[src/rtl/bch1572_seq_decoder.sv]
// Sequential BCH(15,7,2) decoder: serial syndromes, Peterson solve, 15-step Chien search.
// One codeword in over valid/ready, corrected word plus status out over valid/ready.
module bch1572_seq_decoder #(
    parameter bit CORRECT_EN = 1'b1
) (
    input  logic        clk,
    input  logic        rst,
    input  logic        in_valid,
    output logic        in_ready,
    input  logic [14:0] codeword_in,
    output logic        out_valid,
    input  logic        out_ready,
    output logic [14:0] codeword_out,
    output logic [6:0]  data_out,
    output logic        error_detected,
    output logic        error_corrected,
    output logic        uncorrectable,
    output logic [1:0]  error_count
);

    typedef enum logic [2:0] {
        IDLE  = 3'd0,
        SYND  = 3'd1,
        SOLVE = 3'd2,
        CHIEN = 3'd3,
        DONE  = 3'd4
    } state_t;

    state_t state, state_nxt;

    logic [3:0]  bit_cnt;
    logic [14:0] cw_p0;
    logic [3:0]  s1_p1, s3_p1;
    logic [3:0]  t1_p2, t2_p2;
    logic [1:0]  deg_p2;
    logic        fail_p2;
    logic [14:0] mask_p2;
    logic [1:0]  roots_p2;

    logic [3:0]  s1_cube_c, sig1_c, sig2_c;
    logic [1:0]  deg_c;
    logic        fail_c;
    logic        uncorr_c;

    // GF(16) arithmetic over p(x) = x^4 + x + 1
    function automatic logic [3:0] gf_mul_a(input logic [3:0] x);
        return {x[2:0], 1'b0} ^ {2'b00, x[3], x[3]};
    endfunction

    function automatic logic [3:0] gf_mul(input logic [3:0] a, input logic [3:0] b);
        logic [3:0] p;
        logic [3:0] aa;
        p  = 4'h0;
        aa = a;
        for (int k = 0; k < 4; k++) begin
            if (b[k]) p = p ^ aa;
            aa = gf_mul_a(aa);
        end
        return p;
    endfunction

    function automatic logic [3:0] gf_inv(input logic [3:0] x);
        logic [3:0] r;
        case (x)
            4'h1: r = 4'h1;  4'h2: r = 4'h9;  4'h3: r = 4'hE;  4'h4: r = 4'hD;
            4'h5: r = 4'hB;  4'h6: r = 4'h7;  4'h7: r = 4'h6;  4'h8: r = 4'hF;
            4'h9: r = 4'h2;  4'hA: r = 4'hC;  4'hB: r = 4'h5;  4'hC: r = 4'hA;
            4'hD: r = 4'h4;  4'hE: r = 4'h3;  4'hF: r = 4'h8;
            default: r = 4'h0;
        endcase
        return r;
    endfunction

    assign in_ready = (state == IDLE);

    always_ff @(posedge clk) begin
        if (rst) state <= IDLE;
        else     state <= state_nxt;
    end

    always_comb begin
        state_nxt = state;
        case (state)
            IDLE:    if (in_valid)              state_nxt = SYND;
            SYND:    if (bit_cnt == 4'd0)       state_nxt = SOLVE;
            SOLVE:                              state_nxt = CHIEN;
            CHIEN:   if (bit_cnt == 4'd0)       state_nxt = DONE;
            DONE:    if (out_valid && out_ready) state_nxt = IDLE;
            default:                            state_nxt = IDLE;
        endcase
    end

    // Peterson solve for t=2, evaluated combinationally from the final syndromes
    always_comb begin
        s1_cube_c = gf_mul(gf_mul(s1_p1, s1_p1), s1_p1);
        sig1_c    = 4'h0;
        sig2_c    = 4'h0;
        deg_c     = 2'd0;
        fail_c    = 1'b0;
        if (s1_p1 == 4'h0) begin
            fail_c = (s3_p1 != 4'h0);
        end else if (s3_p1 == s1_cube_c) begin
            sig1_c = s1_p1;
            deg_c  = 2'd1;
        end else begin
            sig1_c = s1_p1;
            sig2_c = gf_mul(s3_p1 ^ s1_cube_c, gf_inv(s1_p1));
            deg_c  = 2'd2;
        end
    end

    assign uncorr_c = fail_p2 || (roots_p2 != deg_p2);

    always_ff @(posedge clk) begin
        if (rst) begin
            bit_cnt <= 4'd0;
        end else begin
            case (state)
                IDLE:    bit_cnt <= 4'd14;
                SYND,
                CHIEN:   bit_cnt <= (bit_cnt == 4'd0) ? 4'd14 : bit_cnt - 4'd1;
                default: bit_cnt <= 4'd14;
            endcase
        end
    end

    // Stage p0/p1: capture and serial Horner syndromes, S1 = r(a), S3 = r(a^3)
    always_ff @(posedge clk) begin
        if (state == IDLE && in_valid) begin
            cw_p0 <= codeword_in;
            s1_p1 <= 4'h0;
            s3_p1 <= 4'h0;
        end else if (state == SYND) begin
            s1_p1 <= gf_mul_a(s1_p1) ^ {3'b000, cw_p0[bit_cnt]};
            s3_p1 <= gf_mul_a(gf_mul_a(gf_mul_a(s3_p1))) ^ {3'b000, cw_p0[bit_cnt]};
        end
    end

    // Stage p2: Chien search; step for position i evaluates sigma at a^(15-i) = a^-i
    always_ff @(posedge clk) begin
        if (state == SOLVE) begin
            t1_p2    <= gf_mul_a(sig1_c);
            t2_p2    <= gf_mul_a(gf_mul_a(sig2_c));
            deg_p2   <= deg_c;
            fail_p2  <= fail_c;
            mask_p2  <= 15'h0000;
            roots_p2 <= 2'd0;
        end else if (state == CHIEN) begin
            if ((4'h1 ^ t1_p2 ^ t2_p2) == 4'h0) begin
                mask_p2[bit_cnt] <= 1'b1;
                roots_p2         <= roots_p2 + 2'd1;
            end
            t1_p2 <= gf_mul_a(t1_p2);
            t2_p2 <= gf_mul_a(gf_mul_a(t2_p2));
        end
    end

    // Result registers: loaded on the first DONE cycle, held until the handshake
    always_ff @(posedge clk) begin
        if (rst) begin
            out_valid       <= 1'b0;
            codeword_out    <= 15'h0000;
            data_out        <= 7'h00;
            error_detected  <= 1'b0;
            error_corrected <= 1'b0;
            uncorrectable   <= 1'b0;
            error_count     <= 2'd0;
        end else if (state == DONE) begin
            if (!out_valid) begin
                out_valid       <= 1'b1;
                error_detected  <= (s1_p1 | s3_p1) != 4'h0;
                uncorrectable   <= uncorr_c;
                error_corrected <= !uncorr_c && (deg_p2 != 2'd0) && CORRECT_EN;
                error_count     <= uncorr_c ? 2'd0 : deg_p2;
                if (!uncorr_c && CORRECT_EN) begin
                    codeword_out <= cw_p0 ^ mask_p2;
                    data_out     <= cw_p0[14:8] ^ mask_p2[14:8];
                end else begin
                    codeword_out <= cw_p0;
                    data_out     <= cw_p0[14:8];
                end
            end else if (out_ready) begin
                out_valid <= 1'b0;
            end
        end
    end

endmodule
[config.mk]
export PLATFORM = asap7
export DESIGN_NAME = bch1572_seq_decoder
export DESIGN_NICKNAME = d
export VERILOG_FILES = /design/src/rtl/bch1572_seq_decoder.sv
export SDC_FILE = /design/constraint.sdc
export NUM_CORES = 1
export LEC_CHECK = 0
export BUFFER_PORTS_ARGS = -buffer_cell BUFx2_ASAP7_75t_R
export CORE_MARGIN = 1
export CORE_UTILIZATION = 54
export CORNER = TC
export DETAILED_ROUTE_END_ITERATION = 8
export PLACE_DENSITY = 0.82
export SETUP_SLACK_MARGIN = 15.0
export SYNTH_ARGS = -nofsm -noshare
export SYNTH_HDL_FRONTEND = slang
export SYNTH_SLANG_ARGS = --single-unit
[constraint.sdc]
# times in ps, capacitances in fF
create_clock -name clk -period 380 [get_ports clk]
set_input_delay 57 -clock clk [delete_from_list [all_inputs] [get_ports clk]]
set_output_delay 57 -clock clk [all_outputs]
set_load 2 [all_outputs]
After elaboration in Yosys (flattened, before gate mapping):

Memory sizes are Yosys's and may differ from the RTL's. A register that Yosys moved wholly into a read port is not among the register bits.
Index checks and enable logic that the tools add are counted.

* output and inout bits: 29
* memories kept: 1
* word-level logic and storage cells: 137
* flip-flop bits (word level): 86
* ROM bits: 64

Memory list
* (no name shown): words 16, width 4, read ports 1, clocked after Yosys merged registers in 1, write ports 0, line 64 `case (x)`

* reduce and logical (&&, ||, !) cells: 19
* multiplexer cells: 46
* order comparisons: 2
* add/subtract/negate cells: 2
* bitwise operators: 38
* eq/ne operators: 10

Operator list (count)
* 4-bit two-way mux: 31
* 4-bit by 2-bit XOR with 4-bit output: 18
* 4-bit XOR: 11
* 15-bit two-way mux: 1
* 15-bit bitwise OR: 1
* 3-bit case mux with 5 select lines: 1
* 15-bit XOR: 1
* 4-bit logical NOT: 3
* 3-bit two-way mux: 4
* 2-bit inequality test (second input constant): 4
* 4-bit nonzero test: 2
* 4-bit by 1-bit XOR with 4-bit output: 2
* 7-bit two-way mux: 1
* 7-bit XOR: 1
* 3-bit by 2-bit == test with 1-bit output (second input constant): 2
* 4-bit by 5-bit less-than comparator with 1-bit output (second input constant): 1
* 1-bit binary-select mux with 4-bit select: 1
* 1-bit demux with 4-bit select: 1
* 4-bit == test: 1
* 4-bit by 1-bit greater-or-equal comparator with 1-bit output (second input constant): 1
* 1-bit logical AND: 4
* 1-bit two-way mux: 4
* 2-bit two-way mux: 2
* 4-bit bitwise OR: 1
* 14 further kinds: 18

Longest topological paths before layout:

Gate-level depths: netlist of the first run.

* word-level depth: 35
* depth in mapped cells: 11
* gate-level depth less buffers: 10

Worst setup path before layout of the first run:

No wires, ideal clock.

* path kind: flip-flop to flip-flop
* start: register s1_p1[3]
* end: register t2_p2[0]
* setup slack: 13.0 ps
* period minus slack after synthesis: 367.0 ps
* setup time: 21.3 ps
* cell stages (with the launch flop): 12
* data required time: 358.7 ps
* path buffers: 1
* arrival time: 345.7 ps
* path through: DFFHQNx1 > BUFx6f > INVx3 > OR4x1 > OA211x2 > XNOR2x1 > NOR2x1 > XNOR2x1 > XNOR2x1 > OR3x1 > OA211x2 > AOI21x1

* cells in the longest elaborated chain, start to end: 33

Ends and longest elaborated chain
* start: declaration: line 33 `logic [3:0] s1_p1, s3_p1;`
* start signal: assignment: line 134 `s1_p1 <= gf_mul_a(s1_p1) ^ {3'b000, cw_p0[bit_cnt]};`
* 4-bit by 2-bit XOR with 4-bit output: line 47 `return {x[2:0], 1'b0} ^ {2'b00, x[3], x[3]};`
* 4-bit XOR: line 56 `if (b[k]) p = p ^ aa;`
* 4-bit two-way mux: line 56
* 4-bit XOR: line 56
* 4-bit two-way mux: line 56
* 4-bit XOR: line 56
* 4-bit two-way mux: line 56
* 4-bit by 2-bit XOR with 4-bit output: line 47
* [... 16 more ...]
* 4-bit two-way mux: line 102 `end else if (s3_p1 == s1_cube_c) begin`
* 4-bit two-way mux: line 100 `if (s1_p1 == 4'h0) begin`
* 4-bit XOR: line 56
* 4-bit two-way mux: line 56
* 4-bit two-way mux: line 102
* 4-bit two-way mux *: line 100
* 4-bit by 2-bit XOR with 4-bit output * (2 in a row): line 47
* 4-bit two-way mux *: line 141 `if (state == SOLVE) begin`
* end signal: assignment: line 143 `t2_p2 <= gf_mul_a(gf_mul_a(sig2_c));`
* end signal: assignment: line 154 `t2_p2 <= gf_mul_a(gf_mul_a(t2_p2));`
* end: declaration: line 34 `logic [3:0] t1_p2, t2_p2;`

Mark *: on every way between the ends. The rest lies on a longest branch, timed or not. The select of a mux whose other input is x is not followed.
A chain may end at the register's enable or synchronous reset.

Worst setup path in the final report of the first run:

Ends and elaborated chain as after synthesis.

==> key figures, run 1 <==
Routing
  • First-pass detailed-route iteration total: 4
  • Detailed-route vias per instance: 6.86
  • Total wirelength of the detailed-routed design: 1170 um
  • WL per Instance: 1.76 um
  • Remaining number of nets flagged by the antenna check after routing: 0
  • M4 wire length: 115 um
  • 1st-iter DRT viols: 125
  • DRC Markers: 0
  • M3 Routed Length: 548 um
  • M2 Routed Length: 477 um
  • Number of vias in the routed layout: 4558

Critical path
  • CP endpoint kind: flip-flop
  • Series of cell instances along the critical path: BUFx3, AND4x1, NOR3x1, XNOR2x1, XOR2x2, AND2x2, XNOR2x1, OR3x1, OA211x2, AOI21x1
  • Reg2reg end: t2_p2[0]
  • Origin of the worst setup path: s1_p1[3]
  • Worst path depth: 10
  • Required @ worst endpoint: 431 ps
  • Gate family responsible for the most delay along the worst path: simple AND/OR/NAND/NOR gates
  • Arrival time of data at the critical path endpoint: 415 ps
  • Critical path class: reg2reg
  • Most common cell on crit path: XNOR2x1_ASAP7_75t_R
  • Register-to-Register Path Depth: 10
  • Kind of start point of the critical path: flip-flop
  • Standard cell with the maximum stage delay on the critical path: DFFHQNx2_ASAP7_75t_R
  • Startpoint of the worst register-to-register path: s1_p1[3]
  • Top fanout value on the critical path: 4
  • Worst path bufs/invs: 1
  • Critical Path Max Stage Delay: 75 ps
  • Setup slack of the worst register-to-register path: 15 ps

Timing
  • Final Max Tran Viols: 0
  • Minimum hold slack: 9.98 ps
  • Share of the clock period used by the worst path: 96.0%
  • Setup violation total in the final timing report: 0
  • Worst-Margin Slew: 131 ps
  • RSZ-0062 raised after global routing: yes
  • Final setup slack of the worst path: 15.2 ps
  • Relative slew slack: 59.0%
  • Maximum clock rate: 2.74 GHz
  • Setup clock skew after layout: 4.23 ps
  • Tmin final: 365 ps
  • Final Hold Violating Endpoints: 0
  • Summed negative setup slack over all endpoints: 0 ps

Min path
  • Start point of the worst hold path: codeword_in[10]
  • HP Class: in2reg
  • Hold EP: cw_p0[10]
  • Hold Crit Depth: 2

Synth
  • Synth Cell Area: 67.0 um^2
  • Synth unique cells: 37
  • Synthesized area per cell: 0.128 um^2
  • Synthesis-stage register bit count: 83
  • Number of warning messages in the yosys log: 1
  • Fraction of the yosys area taken by sequential cells: 36.1%
  • Gate count after technology mapping: 524
  • Net count after synthesis: 543

Finish
  • Most common cell after layout, fill and taps aside: DFFHQNx1_ASAP7_75t_R
  • Antenna cells: 0
  • Area Overhead vs Synth: 12.0%
  • Commonest non-fill, non-tap cells in the layout: DFFHQNx1_ASAP7_75t_R (80), OR3x1_ASAP7_75t_R (47), BUFx2_ASAP7_75t_R (47), INVx1_ASAP7_75t_R (46), NOR2x1_ASAP7_75t_R (42)
  • Footprint of the multi-input gates: 37.3 um^2
  • Nets: 600
  • Fraction of layout cells with a size suffix above 1: 37.3%
  • Flip-flop and latch area: 24.2 um^2
  • Fill cell total of the finished layout: 585
  • Post-route core utilization: 62.7%

Clock tree
  • Num Clock Sinks: 83
  • Clock latency on the worst-skew pair: 65 ps
  • Hold Buf Count CTS: 0
  • TritonCTS buffer count: 9
  • CTS tree: done
  • Master cell of the clock root buffer: BUFx4_ASAP7_75t_R
  • Maximum level of the CTS H-tree: 3
  • Clk slew on worst S/H paths: 26 ps
  • Number of buffers on the longest clock path: 2

Placement
  • Post-detailed-placement half-perimeter wirelength: 905 um
  • Port Buf Inserts: 47
  • Final weighted congestion in routability-driven placement: 0.532
  • Worst setup slack before clock tree synthesis: 2.23 ps

Pwr
  • Cell Pwr Density: 17000 nW/um^2
  • LEAKAGE: 0.0677 uW
  • Highest ir drop seen on vdd: 9.58 mV

Global route
  • Vias in the first global route: 4128
  • Maximum number of pins on one net before global-route repair: 35
  • Wire length of the first global-routing pass: 1940 um
  • Remaining global-route overflow: 0
  • Total global routing track utilization: 8.40%

Floorplan
  • Area of the core: 120 um^2
  • Die Area: 173 um^2
  • Initial core utilization: 56.0%
  • Number of placement rows: 40
  • Y dimension of the die: 13.1 um
  • Floorplan die width: 13.1 um
  • Number of primary I/O pins: 48

Status
  • Result of the run: finished, final reports clean

Flow run
  • Maximum Capacitance Violations: 0
-- stage by stage --
| step | instance area (um^2) | std cells | power [uW] |
|---|---|---|---|
| 2_1_floorplan | 67.0 | 524 | 1020 |
| 3_3_place_gp | 72.3 | 641 | 1080 |
| 3_5_place_dp | 72.3 | 641 | 1090 |
| 4_1_cts | 74.4 | 657 | 1260 |
| 5_1_grt | 75.0 | 664 | 1320 |
| 6_report | 75.0 | 664 | 1270 |
-- state kept, by name (all words and copies together) (netlist names), 2 cells and up, named ones only --
register	flops
codeword_out	15
cw_p0	15
mask_p2	15
bit_cnt	4
s1_p1	4
s3_p1	4
t1_p2	4
t2_p2	4
state	3
deg_p2	2
error_count	2
roots_p2	2
-- cell type report --
cell class	count	share of cell area (%)
Multi-Input combinational cell	351	49.7
Sequential cell	83	32.3
Timing Repair Buffer	85	9.23
Inverter	51	3.17
Tap cell	80	3.11
Clock buffer	12	2.24
Clock inverter	2	0.253
-- per-layer routing --
layer | track usage, % | up-vias | share of wire, %
M6 | 0 | 0 | 0
M1 | - | 1857 | -
M7 | 0 | - | 0
M4 | 2.58 | 30 | 9.8
M5 | 2.47 | 0 | 2.4
M3 | 15.4 | 234 | 47
M2 | 20.7 | 2437 | 41
-- report_power, final --
| part | internal, uW | switching (uW) | leakage (uW) |
|---|---|---|---|
| Sequential | 353 | 65.6 | 0.0187 |
| Clock | 87.5 | 88.2 | 0.00246 |
| Combinational | 361 | 318 | 0.0465 |
-- worst reg2reg max path, stage delays in order, from the launching register on --
cell and delay, ps:
DFFHQNx2_ASAP7_75t_R 75, BUFx3_ASAP7_75t_R 28, AND4x1_ASAP7_75t_R 39, NOR3x1_ASAP7_75t_R 24
XNOR2x1_ASAP7_75t_R 33, XOR2x2_ASAP7_75t_R 31, AND2x2_ASAP7_75t_R 21, XNOR2x1_ASAP7_75t_R 23
OR3x1_ASAP7_75t_R 28, OA211x2_ASAP7_75t_R 37, AOI21x1_ASAP7_75t_R 13
-- what timing repair did --
item | in CTS | in global routing
pin swaps | 2 | 14
setup buffers | 2 | 6
setup endpoints to repair | 4 | 8
gates resized for setup | 3 | 4
cloned | 0 | 1
-- cells in the mapped netlist (all sizes together) --
library cell	count	area share [%]
INV	51	3.4
OR2	5	0.65
NOR3	1	0.24
AND5	1	0.17
BUF	39	4.7
OA31	1	0.33
OAI22	3	0.65
OA211	31	5.4
OA21	23	3.5
DFFHQN	83	36
XOR2	11	2.6
NAND2	25	3.3
AND2	18	2.4
AO21	41	5.4
AO22	1	0.20
AOI21	13	2.3
OR3	48	6.3
OAI21	21	3.7
OR4	4	0.61
AOI211	3	0.78
AND4	5	0.76
NOR2	43	5.7
AND3	19	2.5
XNOR2	29	7.2
OA22	1	0.22
AO221	4	0.87
-- cells by family after synthesis --
group | synth area share [%]
and+or+nand+nor | 22.6
AOI/OAI and AO/OA | 23.3
buffers and inverters | 8.19
DFF | 36.1
xor gates and xnor gates | 9.84
-- worst max path at each step --
stage                     slack [ps]        end
final                             15   t2_p2[0]
after floorplan                   15  flip-flop
after global placement             7   t2_p2[0]
after CTS                         15   t2_p2[0]
after detailed placement           2   t2_p2[0]
after global routing               7   t2_p2[0]
(Power assumes the default switching activity.)
==> inputs of run 2 (changes only) <==
--- a/config.mk
+++ b/config.mk
@@ -9,8 +9,9 @@
 export CORE_MARGIN = 1
 export CORE_UTILIZATION = 54
 export CORNER = TC
+export CTS_CLUSTER_DIAMETER = 20
 export DETAILED_ROUTE_END_ITERATION = 8
-export PLACE_DENSITY = 0.82
+export PLACE_DENSITY = 0.88
 export SETUP_SLACK_MARGIN = 15.0
 export SYNTH_ARGS = -nofsm -noshare
 export SYNTH_HDL_FRONTEND = slang
==> key figures, run 2 (synthesized netlist as in run 1, its figures left out) <==
Floorplan
  • Number of placement rows: 40 (unchanged)
  • Y dimension of the die: 13.1 um (unchanged)
  • Initial core utilization: 56.0% (unchanged)
  • Number of primary I/O pins: 48 (unchanged)
  • Area of the core: 120 um^2 (unchanged)
  • Die Area: 173 um^2 (unchanged)
  • Floorplan die width: 13.1 um (unchanged)

Finish
  • Nets: 602 (was 600)
  • Fraction of layout cells with a size suffix above 1: 37.6% (was 37.3%)
  • Commonest non-fill, non-tap cells in the layout: DFFHQNx1_ASAP7_75t_R (79), INVx1_ASAP7_75t_R (48), OR3x1_ASAP7_75t_R (47), BUFx2_ASAP7_75t_R (47), NOR2x1_ASAP7_75t_R (42) (was DFFHQNx1_ASAP7_75t_R (80), OR3x1_ASAP7_75t_R (47), BUFx2_ASAP7_75t_R (47), INVx1_ASAP7_75t_R (46), NOR2x1_ASAP7_75t_R (42))
  • Most common cell after layout, fill and taps aside: DFFHQNx1_ASAP7_75t_R (unchanged)
  • Area Overhead vs Synth: 12.9% (was 12.0%)
  • Antenna cells: 0 (unchanged)
  • Biggest registers after layout: codeword_out x15, cw_p0 x15, mask_p2 x15 (unchanged)

Clock tree
  • Number of buffers on the longest clock path: 2 (unchanged)
  • Clock latency on the worst-skew pair: 65 ps (about the same)
  • Clk slew on worst S/H paths: 29 ps (was 26 ps)
  • CTS tree: done (unchanged)
  • Num Clock Sinks: 83 (unchanged)
  • TritonCTS buffer count: 9 (unchanged)
  • Maximum level of the CTS H-tree: 3 (unchanged)
  • Master cell of the clock root buffer: BUFx4_ASAP7_75t_R (unchanged)

Routing
  • 1st-iter DRT viols: 112 (was 125)
  • DRC Markers: 0 (unchanged)
  • WL per Instance: 1.74 um (was 1.76 um)
  • M2 Routed Length: 471 um (was 477 um)
  • Top metal layer carrying routed signals: M5 (unchanged)
  • Number of vias in the routed layout: 4610 (was 4558)
  • Detailed-route vias per instance: 6.90 (was 6.86)
  • First-pass detailed-route iteration total: 6 (was 4)
  • M4 wire length: 106 um (was 115 um)
  • M3 Routed Length: 556 um (was 548 um)
  • Total wirelength of the detailed-routed design: 1160 um (was 1170 um)
  • Remaining number of nets flagged by the antenna check after routing: 0 (unchanged)

Timing
  • Tmin final: 370 ps (was 365 ps)
  • Setup clock skew after layout: 4.87 ps (was 4.23 ps)
  • Summed negative setup slack over all endpoints: 0 ps (unchanged)
  • Final setup slack of the worst path: 10.3 ps (was 15.2 ps)
  • Setup violation total in the final timing report: 0 (unchanged)
  • Share of the clock period used by the worst path: 97.3% (was 96.0%)
  • Final Max Tran Viols: 0 (unchanged)
  • Maximum clock rate: 2.71 GHz (was 2.74 GHz)
  • RSZ-0062 raised after global routing: yes (unchanged)
  • Worst-Margin Slew: 133 ps (was 131 ps)
  • Relative slew slack: 58.6% (was 59.0%)
  • Final Hold Violating Endpoints: 0 (unchanged)

Pwr
  • Highest ir drop seen on vdd: 8.54 mV (was 9.58 mV)
  • Cell Pwr Density: 16900 nW/um^2 (was 17000 nW/um^2)
  • LEAKAGE: 0.0685 uW (was 0.0677 uW)

Placement
  • Post-detailed-placement half-perimeter wirelength: 907 um (was 905 um)
  • Worst setup slack before clock tree synthesis: 0.662 ps (was 2.23 ps)
  • Final weighted congestion in routability-driven placement: 0.538 (was 0.532)
  • Port Buf Inserts: 47 (unchanged)

Global route
  • Vias in the first global route: 4252 (was 4128)
  • Maximum number of pins on one net before global-route repair: 35 (unchanged)
  • Total global routing track utilization: 8.20% (was 8.40%)
  • Wire length of the first global-routing pass: 1920 um (was 1940 um)
  • Remaining global-route overflow: 0 (unchanged)

Critical path
  • Gate family responsible for the most delay along the worst path: XOR/XNOR gates (was simple AND/OR/NAND/NOR gates)
  • Series of cell instances along the critical path: XNOR2x1, XNOR2x1, AND3x2, OR3x1, XNOR2x1, XNOR2x1, XNOR2x1, OR3x1, OA211x2, AOI21x1 (was BUFx3, AND4x1, NOR3x1, XNOR2x1, XOR2x2, AND2x2, XNOR2x1, OR3x1, OA211x2, AOI21x1)
  • Arrival time of data at the critical path endpoint: 421 ps (was 415 ps)
  • Required @ worst endpoint: 431 ps (about the same)
  • Critical Path Max Stage Delay: 81 ps (was 75 ps)
  • Standard cell with the maximum stage delay on the critical path: DFFHQNx2_ASAP7_75t_R (unchanged)
  • Most common cell on crit path: XNOR2x1_ASAP7_75t_R (unchanged)
  • Top fanout value on the critical path: 5 (was 4)
  • Kind of start point of the critical path: flip-flop (unchanged)
  • Worst path bufs/invs: 0 (was 1)
  • Critical path class: reg2reg (unchanged)
  • CP endpoint kind: flip-flop (unchanged)

Min path
  • HP Class: in2reg (unchanged)

Status
  • Result of the run: finished, final reports clean (unchanged)

Flow run
  • Maximum Capacitance Violations: 0 (unchanged)
run 2: where the power goes:
group | total [uW] | internal, uW | switching (uW) | leakage [uW]
registers | 421 | 353 | 68.4 | 0.0188
clock network | 182 | 79.3 | 103 | 0.00260
logic | 672 | 357 | 315 | 0.0471
total | 1280 | 789 | 486 | 0.0685
run 2: through the flow:
step	std cells	hold slack, ps	total power [uW]	utilization (%)	area, um^2
floorplan	524	50.7	1020	-	67.0
CTS	660	7.82	1270	62.5	74.7
global placement	641	52.2	1070	60.4	72.2
detailed placement	641	53.2	1090	60.4	72.2
global route	668	5.19	1320	63.2	75.6
finish	668	8.30	1280	63.2	75.6
run 2: area by class of cell:
class,count,area [um^2]
tap,80,2.33
multi-input combinational,351,37.3
clock inverter,6,0.846
inverter,51,2.33
fill,564,43.9
timing repair buffer,87,7.16
clock buffer,10,1.36
sequential,83,24.3
run 2: worst paths after layout:
check,slack [ps],end,from,cells past startpoint
setup / recovery,10,t2_p2[0],s1_p1[3],10
hold / removal,8,cw_p0[4],codeword_in[4],2
setup reg to reg,10,t2_p2[0],s1_p1[3],10
hold reg to reg,53,fail_p2,fail_p2,1
run 2: worst register-to-register path, stage by stage (launching register included):
cell and delay (ps):
DFFHQNx2_ASAP7_75t_R 81, XNOR2x1_ASAP7_75t_R 36, XNOR2x1_ASAP7_75t_R 28, AND3x2_ASAP7_75t_R 23, OR3x1_ASAP7_75t_R 34, XNOR2x1_ASAP7_75t_R 26
XNOR2x1_ASAP7_75t_R 26, XNOR2x1_ASAP7_75t_R 25, OR3x1_ASAP7_75t_R 28, OA211x2_ASAP7_75t_R 36, AOI21x1_ASAP7_75t_R 13
run 2: what timing repair did:
| item | in CTS | in global routing |
|---|---|---|
| hold endpoints to repair | 0 | 0 |
| gates resized for setup | 4 | 4 |
| endpoints found under the setup margin | 6 | 7 |
| pin swaps | 6 | 8 |
| setup buffers | 3 | 8 |
| hold buffers | 0 | 0 |
run 2: routing by layer:
| metal | up-vias | track usage (%) |
|---|---|---|
| M7 | - | 0 |
| M6 | 0 | 0 |
| M5 | 0 | 2.05 |
| M4 | 24 | 1.99 |
| M3 | 251 | 16.0 |
| M2 | 2471 | 19.9 |
| M1 | 1864 | - |
==> inputs of run 3 (changes only) <==
--- a/config.mk
+++ b/config.mk
@@ -6,11 +6,12 @@
 export NUM_CORES = 1
 export LEC_CHECK = 0
 export BUFFER_PORTS_ARGS = -buffer_cell BUFx2_ASAP7_75t_R
-export CORE_MARGIN = 1
+export CORE_MARGIN = 2
 export CORE_UTILIZATION = 54
 export CORNER = TC
 export CTS_CLUSTER_DIAMETER = 20
 export DETAILED_ROUTE_END_ITERATION = 8
+export GPL_TIMING_DRIVEN = 0
 export PLACE_DENSITY = 0.88
 export SETUP_SLACK_MARGIN = 15.0
 export SYNTH_ARGS = -nofsm -noshare
==> key figures, run 3 (synthesized netlist as in run 1, its figures left out) <==
Routing
  • Remaining number of nets flagged by the antenna check after routing: 0 (unchanged)
  • WL per Instance: 1.82 um (was 1.74 um)
  • Detailed-route vias per instance: 6.95 (was 6.90)
  • M2 Routed Length: 498 um (was 471 um)
  • Number of vias in the routed layout: 4718 (was 4610)
  • Total wirelength of the detailed-routed design: 1240 um (was 1160 um)
  • First-pass detailed-route iteration total: 4 (was 6)
  • DRC Markers: 0 (unchanged)
  • Top metal layer carrying routed signals: M5 (unchanged)
  • 1st-iter DRT viols: 142 (was 112)
  • M4 wire length: 132 um (was 106 um)
  • M3 Routed Length: 585 um (was 556 um)

Clock tree
  • CTS tree: done (unchanged)
  • TritonCTS buffer count: 9 (unchanged)
  • Maximum level of the CTS H-tree: 3 (unchanged)
  • Clk slew on worst S/H paths: 27 ps (was 29 ps)
  • Number of buffers on the longest clock path: 2 (unchanged)
  • Hold Buf Count CTS: 0 (unchanged)
  • Num Clock Sinks: 83 (unchanged)
  • Master cell of the clock root buffer: BUFx4_ASAP7_75t_R (unchanged)
  • Clock latency on the worst-skew pair: 65 ps (about the same)

Min path
  • Hold EP: cw_p0[9] (was cw_p0[4])
  • HP Class: in2reg (unchanged)
  • Start point of the worst hold path: codeword_in[9] (was codeword_in[4])
  • Hold Crit Depth: 2 (unchanged)

Finish
  • Area Overhead vs Synth: 14.3% (was 12.9%)
  • Commonest non-fill, non-tap cells in the layout: DFFHQNx1_ASAP7_75t_R (82), BUFx2_ASAP7_75t_R (77), INVx1_ASAP7_75t_R (48), OR3x1_ASAP7_75t_R (47), NOR2x1_ASAP7_75t_R (41) (was DFFHQNx1_ASAP7_75t_R (79), INVx1_ASAP7_75t_R (48), OR3x1_ASAP7_75t_R (47), BUFx2_ASAP7_75t_R (47), NOR2x1_ASAP7_75t_R (42))
  • Antenna cells: 0 (unchanged)
  • Fraction of layout cells with a size suffix above 1: 38.4% (was 37.6%)
  • Most common cell after layout, fill and taps aside: DFFHQNx1_ASAP7_75t_R (unchanged)
  • Biggest registers after layout: codeword_out x15, cw_p0 x15, mask_p2 x15 (unchanged)
  • Nets: 614 (was 602)

Timing
  • Maximum clock rate: 2.71 GHz (about the same)
  • Minimum hold slack: 9.35 ps (was 8.30 ps)
  • Setup clock skew after layout: 4.43 ps (was 4.87 ps)
  • Relative slew slack: 75.4% (was 58.6%)
  • Summed negative setup slack over all endpoints: 0 ps (unchanged)
  • Share of the clock period used by the worst path: 97.1% (was 97.3%)
  • Tmin final: 369 ps (was 370 ps)
  • Final Hold Violating Endpoints: 0 (unchanged)
  • Worst-Margin Slew: 78.9 ps (was 133 ps)
  • Setup violation total in the final timing report: 0 (unchanged)
  • RSZ-0062 raised after global routing: yes (unchanged)
  • Final Max Tran Viols: 0 (unchanged)

Critical path
  • Top fanout value on the critical path: 8 (was 5)
  • CP endpoint kind: flip-flop (unchanged)
  • Arrival time of data at the critical path endpoint: 419 ps (was 421 ps)
  • Critical path class: reg2reg (unchanged)
  • Kind of start point of the critical path: flip-flop (unchanged)
  • Startpoint of the worst register-to-register path: bit_cnt[0] (was s1_p1[3])
  • Required @ worst endpoint: 430 ps (was 431 ps)
  • Register-to-Register Path Depth: 10 (unchanged)
  • Setup slack of the worst register-to-register path: 11 ps (was 10 ps)

Floorplan
  • Die Area: 229 um^2 (was 173 um^2)
  • Floorplan die width: 15.1 um (was 13.1 um)
  • Area of the core: 120 um^2 (unchanged)
  • Number of primary I/O pins: 48 (unchanged)
  • Number of placement rows: 40 (unchanged)
  • Initial core utilization: 56.0% (unchanged)
  • Y dimension of the die: 15.1 um (was 13.1 um)

Placement
  • Post-detailed-placement half-perimeter wirelength: 966 um (was 907 um)
  • Port Buf Inserts: 46 (was 47)
  • Final weighted congestion in routability-driven placement: 0.566 (was 0.538)

Pwr
  • LEAKAGE: 0.0695 uW (was 0.0685 uW)
  • Highest ir drop seen on vdd: 7.57 mV (was 8.54 mV)
  • Cell Pwr Density: 17000 nW/um^2 (was 16900 nW/um^2)
  • Total Power: 1300 uW (was 1280 uW)

Status
  • Result of the run: finished, final reports clean (unchanged)

Global route
  • Vias in the first global route: 4159 (was 4252)
  • Wire length of the first global-routing pass: 1980 um (was 1920 um)
  • Maximum number of pins on one net before global-route repair: 15 (was 35)
  • Remaining global-route overflow: 0 (unchanged)
  • Total global routing track utilization: 6.40% (was 8.20%)

Flow run
  • Maximum Capacitance Violations: 0 (unchanged)
[run 3: how the worst max path moves through the flow]
stage	from	endpoint	slack, ps	cells after the start
2_1_floorplan	bit_cnt[0]	flip-flop	15	10
3_3_place_gp	bit_cnt[0]	flip-flop	-1	10
3_5_place_dp	bit_cnt[0]	flip-flop	-5	10
4_1_cts	bit_cnt[0]	flip-flop	12	10
5_1_grt	bit_cnt[0]	flip-flop	2	10
6_report	bit_cnt[0]	flip-flop	11	10
[run 3: cell type report]
type	count	area [um^2]
fill	535	43.0
multi-input combinational	351	37.4
sequential	83	24.2
timing repair buffer	60	4.69
buffer	39	3.30
inverter	51	2.35
tap	80	2.33
clock buffer	12	1.76
clock inverter	3	0.496
[run 3: metrics by stage]
step | setup WS (ps) | cells | cell area, um^2 | util (%)
floorplan | 15.1 | 524 | 67.0 | -
global placement | -1.45 | 650 | 72.7 | 60.8
detailed placement | -4.86 | 650 | 72.7 | 60.8
CTS | 11.6 | 673 | 75.8 | 63.4
global route | 1.92 | 679 | 76.5 | 64.0
finish | 10.9 | 679 | 76.5 | 64.0
[run 3: where the power goes]
group          switching, uW  internal [uW]
registers               66.5            352
clock network           91.5           95.4
logic                    324            369
[run 3: routing by layer]
layer  track usage [%]  up-vias
M7                   0        -
M6                   0        0
M5                1.33        0
M4                2.06       28
M3                12.2      298
M2                15.5     2504
M1                   -     1888
[run 3: critical path, stage by stage (launching register included)]
cell and delay [ps]:
DFFHQNx2_ASAP7_75t_R 71, BUFx3_ASAP7_75t_R 27, OR3x1_ASAP7_75t_R 29, OA21x2_ASAP7_75t_R 18, OA211x2_ASAP7_75t_R 35, OR4x1_ASAP7_75t_R 46
XNOR2x1_ASAP7_75t_R 15, AO21x2_ASAP7_75t_R 29, NOR2x2_ASAP7_75t_R 22, OA211x2_ASAP7_75t_R 46, AOI211x1_ASAP7_75t_R 15
[run 3: repair_timing]
action | in CTS | in global routing
resized for setup | 1 | 5
setup endpoints to repair | 6 | 8
hold endpoints to repair | 0 | 0
pin swaps | 4 | 8
setup buffers | 8 | 6
